==> src/rtl/gf7_exp_ctrl.sv <==
// GF(2^7) exponentiation c = a^e (poly x^7+x+1), MSB-first square-and-multiply on one shared multiplier.
// Optional feature: define GF7_INV_EN to add the in_inv port (e_eff = 126 gives a^-1).

module gf7_mul (
  input  logic [6:0] a,
  input  logic [6:0] b,
  output logic [6:0] p
);
  logic [12:0] prod;

  // NOTE: combinational blocks use blocking '=' so each loop step sees the previous partial result.
  always_comb begin
    prod = '0;
    for (int i = 0; i < 7; i++) begin
      if (b[i]) prod = prod ^ ({6'b0, a} << i);
    end
    p = prod[6:0];
    // x^i = x^(i-7) * (x + 1) for i >= 7; terms never reach bit 7 again, so one pass suffices.
    for (int i = 7; i < 13; i++) begin
      if (prod[i]) begin
        p[i-7] = p[i-7] ^ 1'b1;
        p[i-6] = p[i-6] ^ 1'b1;
      end
    end
  end
endmodule

module gf7_exp_ctrl #(
  parameter int EXP_W = 7
) (
  input  logic             clk,
  input  logic             rst,
  input  logic             in_valid,
  output logic             in_ready,
  input  logic [6:0]       in_a,
  input  logic [EXP_W-1:0] in_e,
`ifdef GF7_INV_EN
  input  logic             in_inv,
`endif
  output logic             out_valid,
  input  logic             out_ready,
  output logic [6:0]       out_c,
  output logic             busy
);
  localparam int IDX_W = (EXP_W > 1) ? $clog2(EXP_W) : 1;

  typedef enum logic [1:0] {S_IDLE, S_SQR, S_MUL, S_DONE} state_t;

  state_t           state, state_nx;
  logic [6:0]       a_r, acc;
  logic [EXP_W-1:0] e_r, e_eff;
  logic [IDX_W-1:0] idx;
  logic             idx_dec;
  logic [6:0]       mul_b, mul_p;

`ifdef GF7_INV_EN
  assign e_eff = in_inv ? EXP_W'(126) : in_e;
`else
  assign e_eff = in_e;
`endif

  assign mul_b = (state == S_MUL) ? a_r : acc;

  gf7_mul u_mul (
    .a (acc),
    .b (mul_b),
    .p (mul_p)
  );

  // NOTE: every output of this block gets a default first so no path leaves it unassigned (no latch).
  always_comb begin
    state_nx = state;
    idx_dec  = 1'b0;
    unique case (state)
      S_IDLE: if (in_valid) state_nx = S_SQR;
      S_SQR: begin
        if (e_r[idx])            state_nx = S_MUL;
        else if (idx == '0)      state_nx = S_DONE;
        else                     idx_dec  = 1'b1;
      end
      S_MUL: begin
        if (idx == '0) state_nx = S_DONE;
        else begin
          state_nx = S_SQR;
          idx_dec  = 1'b1;
        end
      end
      S_DONE: if (out_ready) state_nx = S_IDLE;
      default: state_nx = S_IDLE;
    endcase
  end

  // NOTE: sequential state uses non-blocking '<=' so all registers update from pre-edge values.
  always_ff @(posedge clk) begin
    if (rst) begin
      state <= S_IDLE;
      a_r   <= '0;
      e_r   <= '0;
      acc   <= '0;
      idx   <= '0;
    end else begin
      state <= state_nx;
      case (state)
        S_IDLE: begin
          if (in_valid) begin
            a_r <= in_a;
            e_r <= e_eff;
            acc <= 7'h01;
            idx <= IDX_W'(EXP_W - 1);
          end
        end
        S_SQR, S_MUL: begin
          acc <= mul_p;
          if (idx_dec) idx <= idx - 1'b1;
        end
        default: ;
      endcase
    end
  end

  assign in_ready  = (state == S_IDLE);
  assign out_valid = (state == S_DONE);
  assign busy      = (state != S_IDLE);
  assign out_c     = acc;

endmodule

==> config.mk <==
export PLATFORM = ihp-sg13g2
export DESIGN_NAME = gf7_exp_ctrl
export DESIGN_NICKNAME = d
export VERILOG_FILES = /design/src/rtl/gf7_exp_ctrl.sv
export SDC_FILE = /design/constraint.sdc
export NUM_CORES = 1
export LEC_CHECK = 0
export BUFFER_PORTS_ARGS = -buffer_cell sg13g2_buf_2
export CORE_ASPECT_RATIO = 0.7
export CORE_MARGIN = 20
export CORE_UTILIZATION = 50
export DETAILED_ROUTE_END_ITERATION = 16
export PLACE_DENSITY = 0.7
export SLEW_MARGIN = 5
export SYNTH_ARGS = -nofsm -noshare
export SYNTH_HDL_FRONTEND = slang
export SYNTH_HIERARCHICAL = 1
export SYNTH_SLANG_ARGS = --single-unit
==> constraint.sdc <==
create_clock -name clk -period 1.9 [get_ports clk]
set_input_delay 0.095 -clock clk [delete_from_list [all_inputs] [get_ports clk]]
set_output_delay 0.095 -clock clk [all_outputs]
set_load 0.03 [all_outputs]
Word level (Yosys, flattened, before mapping). Index checks and enable logic that the tools add are counted.

Bits in registers: 26. Input port bits: 18. Output and inout port bits: 10. Word-level logic and storage cells: 71.

Add/sub/neg operators: 1. Magnitude comparators: 1. Equality and inequality tests: 7. Muxes and demuxes: 30. Bitwise operators: 18. Reductions and logical operators: 9.

Operators with widths (count): two-way mux 13 bit (6); two-way mux 2 bit (11); two-way mux 7 bit (3); case mux 7 bit (2 select lines) (1); bitwise XOR 13 x 10 -> 13 bit (1); bitwise XOR 13 x 11 -> 13 bit (1); bitwise XOR 13 x 12 -> 13 bit (1); bitwise XOR 13 bit (1); bitwise XOR 13 x 8 -> 13 bit (1); bitwise XOR 13 x 9 -> 13 bit (1); NOT 1 bit (12); case mux 2 bit (4 select lines) (1); two-way mux 3 bit (2); case mux 3 bit (2 select lines) (1); AND reduction 3 bit (2); == test 2 bit (second input constant) (2); < comparator 3 x 4 -> 1 bit (second input constant) (1); inequality test 2 bit (second input constant) (2); AND reduction 2 bit (2); nonzero test 2 bit (2); binary-select mux 1 bit (select 3 bit) (1); zero test 3 bit (1); two-way mux 1 bit (3); inequality test 3 bit (second input constant) (1); other kinds (6) (6).

Logic depth before layout (Yosys ltp). Gate-level depths: netlist (run 1).

Word-level depth: 28. Depth in mapped cells: 13. Gate-level depth less buffers: 10.

Hierarchy. Netlist (run 1), hierarchy kept.

By module, submodules not included: gf7_exp_ctrl (instances 1, cells each 175, area an instance 2794.2 um2, seq. area each 1273.7 um2); gf7_mul (instances 1, cells each 99, area an instance 1124.9 um2, seq. area each 0.0 um2).

Worst setup path before layout (run 1). No wires, ideal clock.

Kind: flip-flop to flip-flop. From: reg state[1]. To: reg acc[4] (netlist: out_c[4]). Setup time: 124 ps. Arrival: 1634 ps. Required time: 1776 ps. Setup slack: 141 ps. Stages on the path, launching flop included: 12. Buffers on the path: 1. Period minus slack after synthesis: 1759 ps. Path through: dfrbpq_1 -> nor2b_1 -> buf_1 -> mux2_1 -> nand2_2 -> xor2_1 -> xnor2_1 -> xnor2_1 -> xnor2_1 -> a221oi_1 -> a21oi_1 -> nor2b_1.

Elaborated cells between the ends (all ways): 26. Those cells by class: 3 x eq/ne; 11 x mux; 8 x bitwise; 4 x reduce/logical.

RTL lines: start, declared (RTL line 49) `state_t state, state_nx;`; start signal, assigned (RTL line 102) `state <= state_nx;`; == test 2 bit (*) (RTL line 62) `assign mul_b = (state == S_MUL) ? a_r : acc;`; two-way mux 7 bit (*) (RTL line 62); net mul_b[6] (RTL line 54) `logic [6:0] mul_b, mul_p;`; two-way mux 13 bit (*) (RTL line 15) `if (b[i]) prod = prod ^ ({6'b0, a} << i);`; NOT 1 bit (no source line); two-way mux 2 bit (RTL line 20) `if (prod[i]) begin`; NOT 1 bit (no source line); two-way mux 2 bit (*) (RTL line 20); net mul_p[4] (RTL line 54); case mux 7 bit (2 select lines) (*) (RTL line 103) `case (state)`; end signal, assigned (RTL line 113) `acc <= mul_p;`; end, declared (RTL line 50) `logic [6:0] a_r, acc;`.

Mark *: on every way through the listed nets, which the timed path passes. The rest lies on a longest branch. A chain may end at the register's enable or synchronous reset.

Final worst setup path (run 1).
From: reg state[1]. To: reg acc[1] (netlist: out_c[1]).

Elaborated cells between the ends (all ways): 26. Those cells by class: 3 x eq/ne; 11 x mux; 8 x bitwise; 4 x reduce/logical.

RTL lines (RTL line): == test 2 bit (*) (62); two-way mux 7 bit (*) (62); net mul_b[5] (54); two-way mux 13 bit (*) (15); bitwise XOR 13 bit (15); two-way mux 13 bit (*) (15); NOT 1 bit (no source line); two-way mux 2 bit (20); NOT 1 bit (no source line); two-way mux 2 bit (*) (20); net mul_p[1] (54); case mux 7 bit (2 select lines) (*) (103).

Marked as above.

==> metrics.txt, run 1 <==
CP required 1.98 ns; max-fanout violation count 0; crit path DAT ~1.9 ns; CTS HTree Levels 2; die area 0.0166 mm2; Setup WS post-layout 0.115 ns; Worst Clk Skew 0.0112 ns; die height 114 um; crit path max fanout 6; dpl ws 0.0259 ns; Final min period 1.78 ns; area grow syn2layout 13.5%; maxcap violations 0; fin crit share 0.939; cell family with most CP delay XOR/XNOR gates; Avg Cell Area, Syn 14.3 um2; Final nets 368; largest net degree at the start of global routing 9; status finished clean; port bufs 27; Die X-Extent 146 um; Routability Congestion 0.486; number of remaining DRC errors 0; total negative slack 0 ns; Tapcells 0; Clock Latency Late Sink 0.20 ns; CP Capture Type flop; sequential area share after synthesis 0.325; Ports 28; Buf/Inv on CP 2; Hold Vio Cnt, Final 0; leak pwr roughly 180 nW; final core utilization 0.619; Syn Std Cell Area 0.00392 mm2; pwr dens 473 mW/mm2; Slowest-stage cell, CP dfrbpq_1; CP Cell Sequence nor2b_2 > buf_4 > mux2_1 > buf_1 > nand2_1 > xor2_1 > xnor2_1 > xnor2_1 > xnor2_1 > a221oi_1 > a21oi_1 > nor2b_1; Slew Limit Fails 0; Synth Warn # 4; row count 18; Clock Tree Buf Depth 2; drt total wl 7580 um; starting density of the core 0.545; routed length per instance 21.7 um; CP peak stage delay 0.20 ns; Slew headroom 0.890; synthesized instance count 274; fin area 0.00445 mm2; gr ovfl total 0; DP Area 0.00433 mm2; synth unique cells 30; CTS tree built; non-filler cells, final 350; Final ANT Viol Nets 0; first-pass GRT wire length ~12000 um; CP Launch Type flop; WS Path Type flop to flop; cts bufs inserted 5; Clock Tree Root buf_4; 1st-iter DRT viols between 70 and 80; GRT Total Usage 0.0638; share of cells above drive strength 1 0.137; cell mode on critical path xnor2_1; setup violators final 0; initial antenna violation count 0; Vias/cell 5.59; FMAX 560 MHz; hold crit path type input pin to flop; FF+latch count, synth 26; clock sinks 26; number of global-route vias before repair 2019; Max VDD drop between 5 and 6 mV; hpwl dp 6050 um; Placed Cells roughly 340; via count about 2000; Worst Tran Pin Value ~0.28 ns; core area ~0.0072 mm2; Reg clk slew, reported paths roughly 0.06 ns; Ant. Diodes 0; DRT Pass-1 Iters 4
logic make-up after synthesis:
family          count (synthesis)  synth area share
mux                            12            0.0565
flops                          26             0.325
buf+inv                        18            0.0620
xor+xnor                       48             0.178
compound gates                 47             0.124
simple gates                  122             0.253
other cells                     1           0.00185
registers in the layout, summed over array words and instances, names as in the netlist:
signal and cells:
a_r 7, state 2, e_r 7, out_c 7
idx 3
timing repair:
| action | CTS | global route |
|---|---|---|
| endpoints found under the setup margin | 0 | 7 |
| hold buffers | 0 | 0 |
| setup buffers | 0 | 3 |
| endpoints found under the hold margin | 0 | 0 |
| resized for setup | 0 | 4 |
worst min-delay path: stages:
cell	delay [ns]
buf_2	0.06
nand2_1	0.03
a21oi_1	0.05
stage by stage:
| step | hold WS [ns] | power [W] |
|---|---|---|
| 5_1_grt | 0.0564 | 0.00222 |
| 4_1_cts | 0.0572 | 0.00209 |
| 3_5_place_dp | 0.266 | 0.00186 |
| 2_1_floorplan | 0.201 | 0.00168 |
| 6_report | 0.0643 | 0.00210 |
| 3_3_place_gp | 0.265 | 0.00185 |
placed cells by master, fill, tap and decap left out, drive strengths merged:
cell type / n
a21oi: 30
nor2: 11
buf: 62
inv: 7
nand2b: 4
nor2b: 9
xor2: 9
or3: 1
dfrbpq: 26
nand2: 78
and2: 6
nor3: 9
mux2: 12
xnor2: 39
a221oi: 9
nand3: 2
tiehi: 26
o21ai: 5
nand4: 1
a22oi: 1
and4: 1
a21o: 2
per-layer routing:
| metal | GRT usage | wire length, um | vias up |
|---|---|---|---|
| Metal3 | 0.117 | 3910 | 27 |
| Metal4 | 0 | 84 | 0 |
| Metal5 | 0 | 0 | - |
| Metal2 | 0.142 | 3580 | 880 |
| Metal1 | - | - | 1051 |
path summary, 6_finish.rpt:
path            start  endpoint  slack [ns]  cells after the start
max          state[1]  out_c[1]        0.12                     12
min           in_e[2]    e_r[2]        0.06                      3
max reg2reg  state[1]  out_c[1]        0.12                     12
min reg2reg    e_r[4]    e_r[4]        0.31                      2
cells in the mapped netlist, drive strengths merged:
library cell / number / area, um2
nor2: 11 / 87.1
a221oi: 9 / 131
inv: 5 / 27.2
dfrbpq: 26 / 1270
and4: 1 / 14.5
nor2b: 9 / 81.6
a21o: 2 / 25.4
nor3: 9 / 88.9
o21ai: 5 / 45.4
nand2b: 4 / 36.3
and2: 6 / 54.4
buf: 13 / 216
or3: 1 / 12.7
nand3: 2 / 18.1
a21oi: 30 / 272
mux2: 12 / 221
nand4: 1 / 10.9
tiehi: 1 / 7.26
a22oi: 1 / 10.8
nand2: 78 / 588
xor2: 9 / 131
xnor2: 39 / 566
final cells by class:
class,count,area (um2)
multi-input cells,229,2400
fillers,416,2740
clock buffers,5,72.6
repair buffers,57,472
flip-flops and latches,26,1270
inverters,5,27.2
clock inverters,2,10.9
tie cells,26,189
power by group:
group / internal (W) / switching [W]
sequential: 0.000891 / 0.0000734
clock: 0.000101 / 0.000128
combinational: 0.000365 / 0.000543
Power figures use the tool's default switching activity.
==> run 2, diff against run 1 <==
- GPL_TIMING_DRIVEN: default -> 0
==> metrics.txt, run 2 (synthesized netlist as in run 1, its figures left out) <==
largest net degree at the start of global routing 9 (unchanged); CP Launch Type flop; setup violators final 0 (unchanged); DRT Pass-1 Iters 4 (unchanged); Clock Tree Root buf_4; Final nets 378 (+2.7%); Final ANT Viol Nets 0 (unchanged); clock sinks 26 (unchanged); Clock Tree Buf Depth 2 (unchanged); gr ovfl total 0 (unchanged); Final min period 1.78 ns (-0.00171 ns); Tapcells 0 (unchanged); number of remaining DRC errors 0 (unchanged); Ant. Diodes 0 (unchanged); row count 18 (unchanged); non-filler cells, final 360 (+2.9%); Placed Cells 347 (+1.8%); Hold Vio Cnt, Final 0 (unchanged); Slowest-stage cell, CP mux2_2; GRT Total Usage 0.0698 (+0.00603); pwr dens 482 mW/mm2 (+1.9%); Metal3 Wirelength 4130 um (+5.7%); Buf/Inv on CP 2 (unchanged); wire length on Metal4 104 um (+24%); Worst Clk Skew 0.00290 ns (-0.00830 ns); Post-CTS Hold Buffers 0 (unchanged); Ports 28 (unchanged); via count 2018 (+3.1%); WL Metal2 3970 um (+11%); area grow syn2layout 20.0%; drt total wl 8210 um (+8.3%); CP required 1.98 ns (about the same); RSZ-0062 raised after global routing yes; die area 0.0166 mm2 (unchanged); total design power 0.00227 W (+7.8%); CP Capture Type flop; fin crit share 0.938 (about the same); first-pass GRT wire length 13200 um (+7.5%); most frequent cells in the layout nand2_1, xnor2_1, a21oi_1, buf_2; initial antenna violation count 0 (unchanged); crit path max fanout 8 (+2); port bufs 26 (-3.7%); cell mode on critical path xnor2_1; core area 0.00719 mm2 (unchanged); Hold Slack 0.0589 ns (-0.00542 ns); routed length per instance 22.8 um (+5.3%); CP peak stage delay 0.23 ns (+0.03 ns); starting density of the core 0.545 (unchanged); maxcap violations 0 (unchanged); FMAX 561 MHz (about the same); crit path DAT 1.86 ns (about the same); share of cells above drive strength 1 0.186 (+0.0490); Max VDD drop 9.14 mV (+56%); Die X-Extent 146 um (unchanged); die height 114 um (unchanged); CP Cell Sequence nor2b_2 > buf_8 > buf_8 > mux2_2 > nand2_2 > xnor2_1 > xnor2_1 > xnor2_1 > xnor2_1 > a221oi_1 > a21oi_1 > nor2b_1; Vias/cell 5.61 (+0.20%); CTS tree built; cell family with most CP delay XOR/XNOR gates; dpl ws -0.225 ns (-0.251 ns); Worst Tran Pin Value 0.243 ns (-0.0320 ns); commonest non-fill, non-tap cell in the layout nand2_1; number of global-route vias before repair 2130 (+5.5%); Slew headroom 0.903 (+0.0128); leak pwr 176 nW (-4.3%); status finished clean; 1st-iter DRT viols 86 (+15%); WS Path Type flop to flop; Reg clk slew, reported paths 0.05 ns (about the same); Slew Limit Fails 0 (unchanged); CTS HTree Levels 2 (unchanged); hold crit path type input pin to flop; Routability Congestion 0.487 (+0.10%); hpwl dp 6520 um (+7.8%); max-fanout violation count 0 (unchanged); cts bufs inserted 5 (unchanged); Setup WS post-layout 0.117 ns (+0.00170 ns); Clock Latency Late Sink 0.20 ns (about the same)
[run 2: final timing paths]
| check | depth (start not counted) | endpoint | from | slack [ns] |
|---|---|---|---|---|
| max | 12 | out_c[3] | state[1] | 0.12 |
| min | 3 | e_r[5] | in_e[5] | 0.06 |
| max reg2reg | 12 | out_c[3] | state[1] | 0.12 |
| min reg2reg | 2 | e_r[5] | e_r[5] | 0.30 |
[run 2: per-layer routing]
layer   vias up  share of wire  global-route usage
Metal1     1069              -                   -
Metal2      916           0.48               0.160
Metal3       33           0.50               0.124
Metal4        0          0.013                   0
Metal5        -              0                   0
[run 2: final cells by class]
type	instances	area [um2]
buffer	12	223
clock buffer	5	72.6
clock inverter	2	10.9
fill	399	2480
inverter	5	27.2
multi-input combinational	229	2410
sequential	26	1280
tie	26	189
timing repair buffer	55	492
[run 2: report_power, final]
group          switching, W  internal, W
sequential        0.0000599     0.000894
combinational      0.000600     0.000488
clock              0.000122     0.000101
total              0.000782      0.00148
[run 2: worst reg2reg max path, stage delays in order (launching register included)]
cell and delay, ns:
dfrbpq_2 0.21, nor2b_2 0.13, buf_8 0.10, buf_8 0.08, mux2_2 0.23, nand2_2 0.06
xnor2_1 0.10, xnor2_1 0.15, xnor2_1 0.13, xnor2_1 0.16, a221oi_1 0.12, a21oi_1 0.10
nor2b_1 0.11
[run 2: repair_timing]
item / 4_1_cts / 5_1_grt
pin swaps: 3 / 10
setup buffers: 3 / 4
hold endpoints to repair: 0 / 0
setup endpoints to repair: 7 / 6
gates resized for setup: 9 / 13
[run 2: per-stage QoR]
step	TNS (ns)	cell area, um2	util
global route	-0.00927	4700	0.655
CTS	0	4630	0.644
global placement	-0.321	4340	0.604
finish	0	4700	0.655
floorplan	0	4100	-
detailed placement	-0.833	4500	0.626
==> run 3, diff against run 2 <==
--- a/config.mk
+++ b/config.mk
@@ -10,6 +10,6 @@
 export CORE_MARGIN = 20
-export CORE_UTILIZATION = 50
+export CORE_UTILIZATION = 55
 export DETAILED_ROUTE_END_ITERATION = 16
 export GPL_TIMING_DRIVEN = 0
-export PLACE_DENSITY = 0.7
+export PLACE_DENSITY = 0.83
 export SLEW_MARGIN = 5
==> constraint.sdc (replaced) <==
create_clock -name clk -period 1.9 [get_ports clk]
set_input_delay 0.19 -clock clk [delete_from_list [all_inputs] [get_ports clk]]
set_output_delay 0.19 -clock clk [all_outputs]
set_load 0.03 [all_outputs]
==> metrics.txt, run 3 (synthesized netlist as in run 1, its figures left out) <==
most frequent cells in the layout nand2_1, xnor2_1, a21oi_1, buf_2, buf_1; Hold Vio Cnt, Final 0 (unchanged); Worst Hold Path EP out_c[2]; status finished clean; Clock Tree Buf Depth 2 (unchanged); crit path max fanout 8 (unchanged); maxcap violations 0 (unchanged); Worst Tran Pin Value 0.249 ns (+0.00570 ns); total design power 0.00226 W (-0.29%); Slew headroom 0.901 (-0.00227); port bufs 26 (unchanged); number of global-route vias before repair 2042 (-4.1%); core area 0.00645 mm2 (-10%); GRT Total Usage 0.0731 (+0.00321); DRT Pass-1 Iters 4 (unchanged); Final ANT Viol Nets 0 (unchanged); worst r2r dst out_c[4]; worst hold path stage count 2 (-1); max-fanout violation count 0 (unchanged); Ports 28 (unchanged); via count 2022 (+0.20%); area grow syn2layout 20.1% (about the same); routed length per instance 22.7 um (-0.38%); gr ovfl total 0 (unchanged); CP Launch Type flop; Slew Limit Fails 0 (unchanged); Final min period 1.80 ns (+0.0148 ns); final core utilization 0.730 (+0.0753); clock sinks 26 (unchanged); setup violators final 0 (unchanged); Max VDD drop 7.73 mV (-15%); row count 17 (-1); Clock Tree Root buf_4; hold crit path type input pin to flop; CTS HTree Levels 2 (unchanged); pwr dens 480 mW/mm2 (-0.33%); Die X-Extent 141 um (-3.4%); first-pass GRT wire length 12900 um (-2.3%); FMAX 556 MHz (-0.82%); Clock Latency Late Sink 0.20 ns (about the same); largest net degree at the start of global routing 9 (unchanged); number of remaining DRC errors 0 (unchanged); commonest non-fill, non-tap cell in the layout nand2_1; cts bufs inserted 5 (unchanged); Worst Clk Skew 0.00295 ns (+0.0000528 ns); starting density of the core 0.608 (+0.0625); die area 0.0156 mm2 (-6.3%); total negative slack 0 ns (unchanged); Final nets 378 (unchanged); drt total wl 8180 um (-0.38%); CP Capture Type flop; CP required 1.97 ns (about the same); 1st-iter DRT viols 162 (+88%); share of cells above drive strength 1 0.178 (-0.00833); fin crit share 0.946 (+0.00779); CTS tree built; Vias/cell 5.62 (+0.20%); WS Path Type flop to flop; Routability Congestion 0.484 (-0.45%); FF-to-FF setup slack 0.10 ns (about the same); Ant. Diodes 0 (unchanged); crit path DAT 1.87 ns (about the same); Reg clk slew, reported paths 0.05 ns (about the same); R2R cell count 13 (+1); Tapcells 0 (unchanged); leak pwr 136 nW (-23%); R2R Path Start state[1]; initial antenna violation count 0 (unchanged); die height 111 um (-3.0%); Worst Min Path Start rst; hpwl dp 6500 um (-0.42%)
## run 3: critical path, stage by stage, from the launching register on
cell and delay [ns]:
dfrbpq_2 0.20, nor2b_2 0.14, buf_8 0.11, buf_16 0.07, mux2_2 0.22, buf_1 0.09, nand2_2 0.03, xnor2_1 0.10
xnor2_1 0.11, xnor2_1 0.12, xnor2_1 0.17, a221oi_1 0.12, a21oi_1 0.09, nor2b_1 0.10
## run 3: per-stage QoR
step	area [um2]	cells	setup slack, ns	hold WS, ns
4_1_cts	4630	357	0.0230	0.144
3_5_place_dp	4500	347	-0.221	0.291
2_1_floorplan	4100	299	0.141	0.277
5_1_grt	4710	360	-0.0222	0.140
6_report	4710	360	0.102	0.150
3_3_place_gp	4340	325	-0.115	0.289
## run 3: what timing repair did
| action | in CTS | in global routing |
|---|---|---|
| setup buffers | 3 | 4 |
| hold buffers | 0 | 0 |
| pin swaps | 5 | 9 |
| endpoints found under the setup margin | 7 | 6 |
| endpoints found under the hold margin | 0 | 0 |
| resized for setup | 10 | 9 |
## run 3: area by class of cell
| cell class | instances | area [um2] |
|---|---|---|
| multi-input combinational | 229 | 2410 |
| fill | 310 | 1740 |
| sequential | 26 | 1280 |
| timing repair buffer | 55 | 497 |
| buffer | 12 | 223 |
| tie | 26 | 189 |
| clock buffer | 5 | 72.6 |
| inverter | 5 | 27.2 |
| clock inverter | 2 | 10.9 |
## run 3: per-layer routing
layer	wire, um	vias up	track usage
Metal1	-	1074	-
Metal2	3970	860	0.181
Metal3	3720	88	0.119
Metal4	481	0	0
Metal5	0	-	0
## run 3: how the worst max path moves through the flow
stage                to  slack (ns)  startpoint
2_1_floorplan  out_c[4]        0.14    state[1]
3_3_place_gp   out_c[4]       -0.12    state[1]
3_5_place_dp   out_c[4]       -0.22    state[1]
4_1_cts        out_c[3]        0.02    state[0]
5_1_grt        out_c[4]       -0.02    state[1]
6_report       out_c[4]        0.10    state[1]
## run 3: report_power, final
part	internal [W]	switching [W]	total [W]
logic	0.000487	0.000596	0.00108
clock network	0.000101	0.000123	0.000224
registers	0.000894	0.0000583	0.000952
total	0.00148	0.000777	0.00226
